$ cat config.mk
export PLATFORM = ihp-sg13g2
export DESIGN_NAME = demux_1ton_stream
export DESIGN_NICKNAME = d
export VERILOG_FILES = /design/src/rtl/demux_pkg.sv /design/src/rtl/demux_chan_slot.sv /design/src/rtl/demux_1ton_stream.sv
export SDC_FILE = /design/constraint.sdc
export NUM_CORES = 1
export LEC_CHECK = 0
export BUFFER_PORTS_ARGS = -buffer_cell sg13g2_buf_1
export CORE_AREA = 18 18 81 84
export DETAILED_ROUTE_END_ITERATION = 16
export DIE_AREA = 0 0 99 102
export PLACE_DENSITY = 0.54
export RECOVER_POWER = 25
export SLEW_MARGIN = 30
export SYNTH_ARGS = -nofsm -noshare
export SYNTH_HDL_FRONTEND = slang
export SYNTH_HIERARCHICAL = 1
export SYNTH_SLANG_ARGS = --single-unit
$ cat constraint.sdc
create_clock -name CLK -period 1.05 [get_ports CLK]
set_clock_uncertainty 0.15 [all_clocks]
set_input_delay 0.0525 -clock CLK [delete_from_list [all_inputs] [get_ports CLK]]
set_output_delay 0.0525 -clock CLK [all_outputs]
set_load 0.02 [all_outputs]
$ cat src/rtl/demux_pkg.sv
// Shared defaults and helpers for the 1-to-N stream demultiplexer.
package demux_pkg;
  localparam int DEMUX_WIDTH_DEF = 4;
  localparam int DEMUX_N_DEF     = 2;
  localparam int DEMUX_CNT_W_DEF = 8;

  // Select width for n channels; never less than one bit.
  function automatic int clog2_min1(input int n);
    return (n <= 2) ? 1 : $clog2(n);
  endfunction
endpackage

$ cat src/rtl/demux_chan_slot.sv
// One-entry valid/ready holding register for a single output channel.
module demux_chan_slot
  import demux_pkg::*;
#(
  parameter int WIDTH = DEMUX_WIDTH_DEF
) (
  input  logic             CLK,
  input  logic             RST_N,
  input  logic             LOAD,
  input  logic [WIDTH-1:0] D,
  output logic [WIDTH-1:0] Q,
  output logic             VALID,
  input  logic             READY,
  output logic             FREE
);

  logic [WIDTH-1:0] r_data;
  logic             r_valid;

  // A load always wins over a drain, giving bubble-free pass-through.
  always_ff @(posedge CLK or negedge RST_N) begin
    if (!RST_N) begin
      r_data  <= '0;
      r_valid <= 1'b0;
    end else if (LOAD) begin
      r_data  <= D;
      r_valid <= 1'b1;
    end else if (r_valid && READY) begin
      r_data  <= '0;
      r_valid <= 1'b0;
    end
  end

  assign Q     = r_data;
  assign VALID = r_valid;
  assign FREE  = !r_valid || READY;

endmodule

$ cat src/rtl/demux_1ton_stream.sv
// Registered 1-to-N stream demultiplexer with unicast, broadcast and
// saturating counting of dropped out-of-range selects.
module demux_1ton_stream
  import demux_pkg::*;
#(
  parameter int WIDTH = DEMUX_WIDTH_DEF,
  parameter int N     = DEMUX_N_DEF,
  parameter int SEL_W = clog2_min1(N),
  parameter int CNT_W = DEMUX_CNT_W_DEF
) (
  input  logic               CLK,
  input  logic               RST_N,
  input  logic [WIDTH-1:0]   X,
  input  logic               X_VALID,
  output logic               X_READY,
  input  logic [SEL_W-1:0]   S,
  input  logic               BCAST,
  output logic [N*WIDTH-1:0] Y,
  output logic [N-1:0]       Y_VALID,
  input  logic [N-1:0]       Y_READY,
  output logic [CNT_W-1:0]   ERR_CNT
);

  localparam logic [SEL_W:0] N_EXT = (SEL_W + 1)'(N);

  logic [N-1:0]     w_onehot;
  logic [N-1:0]     w_free;
  logic [N-1:0]     w_load;
  logic             w_in_range;
  logic             w_sel_free;
  logic             w_xfer;
  logic             w_drop;
  logic [CNT_W-1:0] r_err_cnt;

  assign w_in_range = ({1'b0, S} < N_EXT);
  assign w_sel_free = |(w_onehot & w_free);

  // Out-of-range selects are always accepted so the producer never stalls on them.
  always_comb begin
    X_READY = 1'b0;
    if (RST_N) begin
      if (BCAST)
        X_READY = &w_free;
      else if (w_in_range)
        X_READY = w_sel_free;
      else
        X_READY = 1'b1;
    end
  end

  assign w_xfer = X_VALID && X_READY;
  assign w_drop = w_xfer && !BCAST && !w_in_range;

  for (genvar gi = 0; gi < N; gi++) begin : g_chan
    assign w_onehot[gi] = (S == SEL_W'(gi));
    assign w_load[gi]   = w_xfer && (BCAST || w_onehot[gi]);

    demux_chan_slot #(
      .WIDTH (WIDTH)
    ) u_slot (
      .CLK   (CLK),
      .RST_N (RST_N),
      .LOAD  (w_load[gi]),
      .D     (X),
      .Q     (Y[gi*WIDTH +: WIDTH]),
      .VALID (Y_VALID[gi]),
      .READY (Y_READY[gi]),
      .FREE  (w_free[gi])
    );
  end

  always_ff @(posedge CLK or negedge RST_N) begin
    if (!RST_N)
      r_err_cnt <= '0;
    else if (w_drop && (r_err_cnt != {CNT_W{1'b1}}))
      r_err_cnt <= r_err_cnt + 1'b1;
  end

  assign ERR_CNT = r_err_cnt;

endmodule

[After elaboration in Yosys (flattened, before gate mapping)]
Cells that the tools add are included.
Storage, ports and cells
  bits in registers: 10
  output and inout bits: 19
Cells by class
  mux-type cells: 10
  bitwise gates (word level): 2
  reductions and logical operators: 15
Operator list (number)
  $mux W4: 4
  $mux W1: 6
  $logic_and A1 B1 Y1: 5
  $logic_or A1 B1 Y1: 4
  $reduce_bool A2 Y1: 2
  $and A2 B2 Y2: 1
  $logic_not A1 Y1: 2
  $reduce_and A2 Y1: 1
  $reduce_or A2 Y1: 1
  $not A1 Y1: 1

[Longest topological paths before layout]
Gate-level depths: netlist of run 1.
  depth after elaboration: 9
  gate-level depth with buffers: 5
  depth with buffers taken out: 5

[Hierarchy]
Netlist of run 1, hierarchy kept.
Modules (own cells, without submodules)
  demux_chan_slot: times used 2, cells each 20, area an instance 375.6 um2
  demux_1ton_stream: times used 1, cells each 19, area an instance 186.9 um2

[Worst setup path after synthesis of run 1]
No wires, ideal clock.
  kind: register to register
  start point: reg g_chan[0].u_slot.r_valid
  end point: reg g_chan[1].u_slot.r_data[0]
  data arrival time: 790 ps
  path slack: -17 ps
  stages on the path, launching flop included: 6
  buffers on the path: 0
  clock period less this slack: 1067 ps
  cells stage by stage: dfrbpq_1 > nand2b_1 > mux2_1 > and4_1 > nand2b_1 > o21ai_1
On the way
  cells in the longest elaborated chain, start to end: 9
Ends and longest elaborated chain
  from (decl): RTL line demux_chan_slot.sv:18  | logic r_valid;
  from (signal assigned): RTL line demux_chan_slot.sv:24  | r_valid <= 1'b0;
  from (signal assigned): RTL line demux_chan_slot.sv:27  | r_valid <= 1'b1;
  from (signal assigned): RTL line demux_chan_slot.sv:30  | r_valid <= 1'b0;
  $logic_not A1 Y1 *: RTL line demux_chan_slot.sv:36  | assign FREE = !r_valid || READY;
  $logic_or A1 B1 Y1 *: RTL line demux_chan_slot.sv:36
  net w_free[0]: RTL line demux_1ton_stream.sv:27  | logic [N-1:0] w_free;
  $and A2 B2 Y2: RTL line demux_1ton_stream.sv:36  | assign w_sel_free = |(w_onehot & w_free);
  $reduce_or A2 Y1: RTL line demux_1ton_stream.sv:36
  $mux W1 *: RTL line demux_1ton_stream.sv:42  | if (BCAST)
  $mux W1 *: RTL line demux_1ton_stream.sv:41  | if (RST_N) begin
  $logic_and A1 B1 Y1 *: RTL line demux_1ton_stream.sv:51  | assign w_xfer = X_VALID && X_READY;
  $logic_and A1 B1 Y1 *: RTL line demux_1ton_stream.sv:56  | assign w_load[gi] = w_xfer && (BCAST || w_onehot[gi]);
  net w_load[1]: RTL line demux_1ton_stream.sv:28  | logic [N-1:0] w_load;
  $mux W4 / $reduce_bool A2 Y1 (equally long branches)
  to (signal assigned): RTL line demux_chan_slot.sv:23  | r_data <= '0;
  to (signal assigned): RTL line demux_chan_slot.sv:26  | r_data <= D;
  to (signal assigned): RTL line demux_chan_slot.sv:29  | r_data <= '0;
  to (decl): RTL line demux_chan_slot.sv:17  | logic [WIDTH-1:0] r_data;
The timed path passes the listed nets; every way through them passes the cells marked *.
A chain may end at the register's enable or synchronous reset.

[Worst setup path in the final report of run 1]
  start point: reg g_chan[0].u_slot.r_valid
  end point: out X_READY
On the way
  cells in the longest elaborated chain, start to end: 6
Ends and longest elaborated chain
  $logic_not A1 Y1 *: RTL line demux_chan_slot.sv:36
  $logic_or A1 B1 Y1 *: RTL line demux_chan_slot.sv:36
  net w_free[0]: RTL line demux_1ton_stream.sv:27
  $and A2 B2 Y2: RTL line demux_1ton_stream.sv:36
  $reduce_or A2 Y1: RTL line demux_1ton_stream.sv:36
  $mux W1 *: RTL line demux_1ton_stream.sv:42
  $mux W1 *: RTL line demux_1ton_stream.sv:41
  to (decl): RTL line demux_1ton_stream.sv:15  | output logic X_READY,
Marks and branches as above.

==> results of run 1 <==
## through the flow
step                      instance area, µm²  util [%]  worst slack [ns]  std cells
after CTS                               1330      33.2           -0.0296        103
after detailed placement                1150      28.7          -0.00986         88
after global routing                    1360      33.8           -0.0886        105
final                                   1360      33.8           -0.0372        105
after global placement                  1150      28.7            0.0163         88
after floorplan                          991         -           0.00739         66
## power by group
part,internal [mW],total (mW),switching [mW]
clock network,0.0568,0.134,0.0772
logic,0.0900,0.205,0.115
registers,0.589,0.607,0.0175
total,0.736,0.947,0.210
## routing by layer
metal	up-vias	track usage [%]
Metal1	280	-
Metal5	-	0
Metal4	0	0
Metal3	0	5.80
Metal2	212	6.82
## worst min path at each step
stage | slack, ns | to | depth (start not counted) | startpoint
2_1_floorplan | -0.002 | g_chan[0].u_slot/Q[0] | 0 | RST_N
3_3_place_gp | 0.08 | g_chan[1].u_slot/Q[2] | 3 | X[2]
3_5_place_dp | 0.08 | g_chan[0].u_slot/Q[2] | 3 | X[2]
4_1_cts | 0.006 | g_chan[0].u_slot/Q[2] | 3 | Y_READY[0]
5_1_grt | 0.02 | g_chan[1].u_slot/Q[2] | 3 | Y_READY[1]
6_report | 0.008 | g_chan[0].u_slot/Q[2] | 3 | Y_READY[0]
## synth_stat cells
library cell,count,area [µm²]
nand3_1,1,9.07
a21o_1,1,12.7
a21oi_1,1,9.07
nand2_1,9,65.3
or2_2,1,10.9
and2_2,2,21.8
dfrbpq_1,10,490
tielo,1,7.26
and4_1,1,14.5
o21ai_1,8,72.6
nand2b_1,12,109
buf_1,8,58.1
mux2_1,2,36.3
nor2b_1,1,9.07
and3_1,1,12.7
## worst max-delay path: stages (launching register included)
cell and delay (ns):
dfrbpq_1 0.20, nand2b_1 0.11, buf_2 0.11, mux2_1 0.11, a21o_1 0.11, buf_2 0.09
## flip-flops by register name (all words and copies together), names as in the netlist
register,count
g_chan.u_slot/VALID,2
g_chan.u_slot/Q,8
## repair_timing
action / in CTS / in global routing
hold buffers: 4 / 0
endpoints found under the hold margin: 8 / 0
gates resized for setup: 6 / 5
setup buffers: 8 / 3
endpoints found under the setup margin: 7 / 11
pin swaps: 0 / 1
## logic make-up (layout without fill, tap and decap cells)
| group | after synthesis | count (layout) | synth area share (%) |
|---|---|---|---|
| multiplexers | 2 | 2 | 3.87 |
| other | 1 | 8 | 0.774 |
| flip-flops | 10 | 10 | 52.2 |
| buffers and inverters | 8 | 47 | 6.19 |
| AO/OA/AOI/OAI | 10 | 10 | 10.1 |
| AND/OR/NAND/NOR | 28 | 28 | 26.9 |
## area by class of cell
type	count	area (µm²)	share of cell area (%)
flip-flops and latches	10	492	36.2
multi-input cells	40	401	29.5
repair buffers	44	379	27.9
tie cells	8	58.1	4.28
clock buffers	3	27.2	2.01
## cells in the final DEF, fill, tap and decap left out, drive strengths merged
master / synthesis / routed
buf: 8 / 43
nand2b: 12 / 12
dfrbpq: 10 / 10
nand2: 9 / 9
tielo: 1 / 8
o21ai: 8 / 8
dlygate4sd3: 0 / 4
mux2: 2 / 2
and2: 2 / 2
nor2b: 1 / 1
and3: 1 / 1
a21o: 1 / 1
or2: 1 / 1
nand3: 1 / 1
a21oi: 1 / 1
and4: 1 / 1
==> impl_metrics.ini, run 1 <==
[floorplan]
io_pins = 30
start_util_pct = 23.4
fp.coreArea_mm2 = 0.00401
dieHeight_um = 102
fp.dieArea_mm2 = 0.0101
rows = 17
die_width_um = 99
nWellTaps = 0

[cells_and_area]
diodes = 0
fillerInstances = 276
area_growth_syn_to_layout_pct = 44.7
nNetsFinal = 118
drive_above_1_share_pct = 16.2

[global_route]
grt.total_usage_pct = 3.14
antenna_found_initial = 0
overflow = 0
grt_pass1_wl_um = 3350
first_global_vias = 556
grt_max_degree = 9

[sta]
worst_slack_ns = -0.0372
finalMaxSlewViolations = 0
layout_min_cycle_time_ns = 1.09
setup_tns_ns = -0.0372
setup_viol = 1
rsz0062_at_grt = yes
worstMarginPinSlew_ns = 0.207
period_share_pct = 104
hold_viol = 0
drv_fanout = 0
fmax_mhz = 920
relSlewSlack_pct = 91.8
worst_hold_slack_ns = 0.00816

[synth]
yosys_warnings = 5
ys_types = 15
syn_inst = 59
ys_seq_area_share_pct = 52.2
netlist_area_um2 = 938
ys_ff_latch = 10
avgSynthCellArea_um2 = 15.9

[setup_path]
r2r-start = g_chan[0].u_slot/VALID
cp-endpoint = X_READY
rr_endpoint = g_chan[0].u_slot/VALID
crit_start = g_chan[0].u_slot/VALID
r2r_slack_ns = 0.01
critical_path_class = register to output pin
start_kind = register
crit_fanout = 4
required_ns = 0.85
r2r_cells = 9
crit_arrival_ns = 0.88
cp-end-kind = output pin

[drt]
metal4WireLength_um = 0
metal2_length_um = 1090
first_pass_iters = 2
vias = 492
drt-initial-drc-count = 28
metal3_length_um = 1100
wire_per_inst_um = 20.8
post-route-drc-count = 0
via_per_inst = 4.69
ant_nets = 0
wirelength_um = 2190
top_layer = Metal3

[power]
power_mw = 0.947
ir_drop_v = 0.00245
p_leak_nw = 171
power_per_cell_area_mw_per_mm2 = 697

[run]
maxCapViolCount = 0

[placement]
hpwl_um = 1760
place.gp.congestion = 0.507
port_buffers = 21

[clock_network]
clkSlewWorstSetupHoldPaths_ns = 0.06
cts_root_buf = buf_2
cts.path.max_buffers = 2
cts_tree = done
htreeDepth = 1
clkLatencyLatePin_ns = 0.16
cts_made_buffers = 3
numClockSinks = 10

[worst_hold_path]
hp-class = input port to register

[run_status]
status = finished, violations left
violations = negative setup slack
Power figures use the tool's default switching activity.
==> run 2: changes to the inputs <==
--- a/config.mk
+++ b/config.mk
@@ -7,8 +7,10 @@
 export LEC_CHECK = 0
 export BUFFER_PORTS_ARGS = -buffer_cell sg13g2_buf_1
 export CORE_AREA = 18 18 81 84
+export CTS_BUF_LIST = sg13g2_buf_8
 export DETAILED_ROUTE_END_ITERATION = 16
 export DIE_AREA = 0 0 99 102
+export MAX_ROUTING_LAYER = Metal4
 export PLACE_DENSITY = 0.54
 export RECOVER_POWER = 25
 export SLEW_MARGIN = 30
==> run 2 against run 1 <==
  * The run still ends with negative setup slack unresolved
  * Setup slack gained 0.025 ns
  * Worst hold slack gained 0.042 ns
  * Fmax grew 2.4%
  * Core utilization shrank 0.41 points
  * Critical path type is now register to register
  * Largest cell class unchanged
  * Highest routed layer is now Metal4
==> impl_metrics.ini, run 2 (synthesized netlist as in run 1, its figures left out) <==
[run_status]
status = finished, violations left
violations = negative setup slack

[setup_path]
cp-end-kind = register
critical_path_class = register to register
crit_slowest_cell = and4_2
crit_arrival_ns = 0.91
r2r-start = g_chan[0].u_slot/VALID
r2r_slack_ns = -0.01
crit_chain = nand2b_1, mux2_1, and4_2, buf_2, nand2_2, o21ai_1
start_kind = register
r2r_cells = 6
required_ns = 0.89
slowest_delay_ns = 0.24
rr_endpoint = g_chan[1].u_slot/Q[2]
crit_fanout = 7

[sta]
drv_fanout = 0
layout_min_cycle_time_ns = 1.06
rsz0062_at_grt = yes
finalMaxSlewViolations = 0
relSlewSlack_pct = 91.8
setup_viol = 1
worstMarginPinSlew_ns = 0.206
worst_slack_ns = -0.0118
hold_viol = 0
fmax_mhz = 942
period_share_pct = 101

[drt]
vias = 462
ant_nets = 0
via_per_inst = 4.76
drt-initial-drc-count = 21
first_pass_iters = 2
wire_per_inst_um = 21.9
post-route-drc-count = 0
wirelength_um = 2120

[clock_network]
clkLatencyLatePin_ns = 0.12
cts.path.max_buffers = 2
htreeDepth = 1
numClockSinks = 10
cts_tree = done
cts_made_buffers = 3
clkSlewWorstSetupHoldPaths_ns = 0.02
cts_root_buf = buf_8

[power]
p_int_mw = 0.887
power_per_cell_area_mw_per_mm2 = 828
p_sw_mw = 0.223
clockPowerShare_pct = 27.3
p_sw_share_pct = 20.1
ir_drop_v = 0.00370
comb_power_share_pct = 17.7
p_leak_nw = 174
power_mw = 1.11
seqPwrFrac_pct = 54.9

[cells_and_area]
layout_commonest_cell = buf_1
register_area_um2 = 490
multi_input_area_um2 = 401
nNetsFinal = 110
final_cell_mix = buf_1, nand2b_1, dfrbpq_1
diodes = 0
drive_above_1_share_pct = 16.5
fillerInstances = 270
area_growth_syn_to_layout_pct = 42.9
stdcell_area_mm2 = 0.00134
largest_reg_flops = 8

[worst_hold_path]
hp-class = input port to register
hold-path-cell-count = 3
hold_start = Y_READY[0]
whs_endpoint = g_chan[0].u_slot/Q[2]

[placement]
place.gp.congestion = 0.636
hpwl_um = 1760
placedInstanceArea_mm2 = 0.00115
port_buffers = 21
place_ws_ns = -0.00986

[floorplan]
dieHeight_um = 102
rows = 17
start_util_pct = 23.4
die_width_um = 99
nWellTaps = 0
fp.dieArea_mm2 = 0.0101
io_pins = 30
fp.coreArea_mm2 = 0.00401

[run]
maxCapViolCount = 0

[global_route]
grt_max_degree = 9
grt_pass1_wl_um = 3240
first_global_vias = 533
grt.total_usage_pct = 4.18
overflow = 0
antenna_found_initial = 0
[run 2: cell types whose count changed in the layout (fill, tap and decap cells not counted)]
cell      previous run  this run
dfrbpq_2             1         0
buf_2                7         4
buf_1               35        27
dfrbpq_1             9        10
buf_8                1         4
[run 2: worst max-delay path, delay by kind of cell (launching register included)]
kind / cells / cell delay (ns)
and+or+nand+nor: 3 / 0.36
muxes: 1 / 0.11
buffers and inverters: 1 / 0.10
AOI/OAI and AO/OA: 1 / 0.04
DFF: 1 / 0.17
[run 2: how the worst max path moves through the flow]
stage                                 from                    end  slack (ns)  cells past startpoint
floorplan           g_chan[0].u_slot/VALID  g_chan[1].u_slot/Q[0]       0.007                      5
global route        g_chan[0].u_slot/VALID  g_chan[1].u_slot/Q[2]       -0.05                      6
detailed placement  g_chan[0].u_slot/VALID  g_chan[1].u_slot/Q[3]       -0.01                      6
finish              g_chan[0].u_slot/VALID  g_chan[1].u_slot/Q[2]       -0.01                      6
global placement    g_chan[0].u_slot/VALID  g_chan[1].u_slot/Q[3]        0.02                      6
CTS                 g_chan[0].u_slot/VALID                X_READY      0.0006                      5
[run 2: power groups by stage]
stage	registers, mW	logic (mW)	clock network, mW
6_report	0.610	0.197	0.304
5_1_grt	0.615	0.217	0.323
3_3_place_gp	0.616	0.179	0
4_1_cts	0.612	0.190	0.306
3_5_place_dp	0.615	0.180	0
2_1_floorplan	0.647	0.0789	0
[run 2: layout make-up]
type | instances | area share (%)
clock buffer | 3 | 5.28
multi-input combinational | 40 | 29.9
sequential | 10 | 36.5
tie | 8 | 4.33
timing repair buffer | 36 | 24.0
[run 2: repair_timing]
item | CTS | global route
pin swaps | 1 | 1
setup buffers | 0 | 2
endpoints found under the hold margin | 8 | 0
endpoints found under the setup margin | 2 | 8
gates resized for setup | 1 | 9
hold buffers | 4 | 0
[run 2: per-layer routing]
layer	wire length, µm	track usage (%)	vias up
Metal5	0	-	-
Metal1	-	-	264
Metal3	1080	5.61	4
Metal4	16	0	0
Metal2	1030	6.54	194
[run 2: stage by stage]
step | utilization (%) | instances | hold slack (ns) | setup TNS [ns]
2_1_floorplan | - | 66 | -0.00193 | 0
3_3_place_gp | 28.7 | 88 | 0.0840 | 0
3_5_place_dp | 28.7 | 88 | 0.0759 | -0.00986
4_1_cts | 32.1 | 95 | 0.0328 | 0
5_1_grt | 33.4 | 97 | 0.0696 | -0.211
6_report | 33.4 | 97 | 0.0505 | -0.0118
==> run 3: changes to the inputs <==
--- a/config.mk
+++ b/config.mk
@@ -10,6 +10,7 @@
 export CTS_BUF_LIST = sg13g2_buf_8
 export DETAILED_ROUTE_END_ITERATION = 16
 export DIE_AREA = 0 0 99 102
+export HOLD_SLACK_MARGIN = 0.15
 export MAX_ROUTING_LAYER = Metal4
 export PLACE_DENSITY = 0.54
 export RECOVER_POWER = 25
==> constraint.sdc (replaced) <==
create_clock -name CLK -period 1.05 [get_ports CLK]
set_clock_uncertainty 0.15 [all_clocks]
set_input_delay 0.315 -clock CLK [delete_from_list [all_inputs] [get_ports CLK]]
set_output_delay 0.315 -clock CLK [all_outputs]
set_load 0.02 [all_outputs]
==> run 3 against run 2 <==
  * The flow still finishes with violations (negative setup slack)
  * Fmax shrank 18%
  * Sequential power is essentially flat
  * Final cell count grew 7.2%
  * Register-to-register slack lost 0.04 ns
  * Worst hold slack gained 0.099 ns
  * Critical path depth shrank 1
  * Wire length grew 1.2%
  * Cell area grew 3.4%
  * Sequential share of layout area shrank 1.2 points
  * Core utilization grew 1.1 points
  * Clock power shrank 2%
  * Critical path type is now input port to output pin
  * Largest power group unchanged
==> impl_metrics.ini, run 3 (synthesized netlist as in run 1, its figures left out) <==
[run_status]
status = finished, violations left
violations = negative setup slack

[setup_path]
path_buf_inv = 2
slowest_delay_ns = 0.13
start_kind = input port
crit_fanout = 3
cp-end-kind = output pin
crit_chain = buf_1, nand2b_2, mux2_1, a21o_1, buf_2
crit_slowest_cell = mux2_1
path_delay_family = buffers and inverters
critical_path_class = input port to output pin
required_ns = 0.58
crit_arrival_ns = 0.83

[cells_and_area]
largest_reg_flops = 8
layout.cells.non_filler = 104
layout_commonest_cell = buf_1
stdcell_area_mm2 = 0.00139
fillerInstances = 274
final_cell_mix = buf_1, dfrbpq_1, nand2b_1
nNetsFinal = 117
diodes = 0
area_growth_syn_to_layout_pct = 47.8
drive_above_1_share_pct = 16.3

[drt]
metal2_length_um = 1020
post-route-drc-count = 0
first_pass_iters = 4
ant_nets = 0
metal4WireLength_um = 9
via_per_inst = 4.74
wirelength_um = 2150
metal3_length_um = 1120
vias = 493
wire_per_inst_um = 20.7
drt-initial-drc-count = 19

[power]
ir_drop_v = 0.00278
power_per_cell_area_mw_per_mm2 = 815
p_leak_nw = 170

[sta]
fmax_mhz = 774
hold_viol = 0
setup_viol = 10
worstMarginPinSlew_ns = 0.147
relSlewSlack_pct = 94.2
finalMaxSlewViolations = 0
period_share_pct = 123
layout_min_cycle_time_ns = 1.29
drv_fanout = 0
worst_slack_ns = -0.242
setup_tns_ns = -1.54
rsz0062_at_grt = yes

[clock_network]
cts_root_buf = buf_8
clkSlewWorstSetupHoldPaths_ns = 0.02
numClockSinks = 10
cts_tree = done
htreeDepth = 1
clkLatencyLatePin_ns = 0.12
cts.path.max_buffers = 2
cts_made_buffers = 3

[global_route]
grt.total_usage_pct = 4.36
grt_pass1_wl_um = 3360
overflow = 0
first_global_vias = 535
antenna_found_initial = 0
grt_max_degree = 9

[floorplan]
nWellTaps = 0
rows = 17
io_pins = 30
dieHeight_um = 102
start_util_pct = 23.4
fp.coreArea_mm2 = 0.00401
die_width_um = 99
fp.dieArea_mm2 = 0.0101

[placement]
dp_cells = 92
placedInstanceArea_mm2 = 0.00120
hpwl_um = 1820
place.gp.congestion = 0.656
port_buffers = 21

[worst_hold_path]
hp-class = register to register

[run]
maxCapViolCount = 0
[run 3: report_power, final]
group	switching (mW)	total [mW]	internal, mW
clock network	0.0890	0.299	0.210
registers	0.0161	0.609	0.593
logic	0.118	0.222	0.103
[run 3: per-layer routing]
metal | share of wire, % | global-route usage [%]
Metal5 | 0 | -
Metal4 | 0.42 | 0
Metal3 | 52 | 5.87
Metal2 | 48 | 6.82
[run 3: cell type report]
cell class | instances | area [µm²] | area share [%]
Multi-Input combinational cell | 40 | 401 | 28.9
Tie cell | 8 | 58.1 | 4.19
Timing Repair Buffer | 43 | 367 | 26.4
Clock buffer | 3 | 70.8 | 5.10
Sequential cell | 10 | 490 | 35.3
[run 3: final timing paths]
kind	slack, ns	endpoint	cells past startpoint	startpoint
setup / recovery	-0.24	X_READY	5	Y_READY[0]
hold / removal	0.15	g_chan[1].u_slot/Q[3]	2	g_chan[1].u_slot/Q[3]
setup reg to reg	-0.05	g_chan[1].u_slot/Q[1]	7	g_chan[0].u_slot/VALID
hold reg to reg	0.15	g_chan[1].u_slot/Q[3]	2	g_chan[1].u_slot/Q[3]
max in group asynchronous	0.26	g_chan[1].u_slot/Q[3]	2	RST_N
min in group asynchronous	0.47	g_chan[0].u_slot/VALID	2	RST_N
[run 3: tightest hold or removal path, stage by stage (launching register included)]
cell,delay (ns)
dfrbpq_1,0.17
nand2b_1,0.04
o21ai_1,0.05
[run 3: what timing repair did]
action                                 in CTS  in global routing
setup endpoints to repair                  10                 11
gates cloned                                0                  0
setup buffers                               5                  1
endpoints found under the hold margin       3                  0
hold buffers                                3                  0
gates resized for setup                     2                  5
[run 3: per-stage QoR]
stage / worst slack (ns) / utilization (%) / hold WS [ns] / total power, mW
3_3_place_gp: -0.245 / 30.0 / 0.136 / 0.801
6_report: -0.242 / 34.6 / 0.149 / 1.13
4_1_cts: -0.256 / 34.0 / 0.153 / 1.14
3_5_place_dp: -0.281 / 30.0 / 0.138 / 0.805
5_1_grt: -0.271 / 34.6 / 0.176 / 1.18
2_1_floorplan: -0.128 / - / 0.187 / 0.727
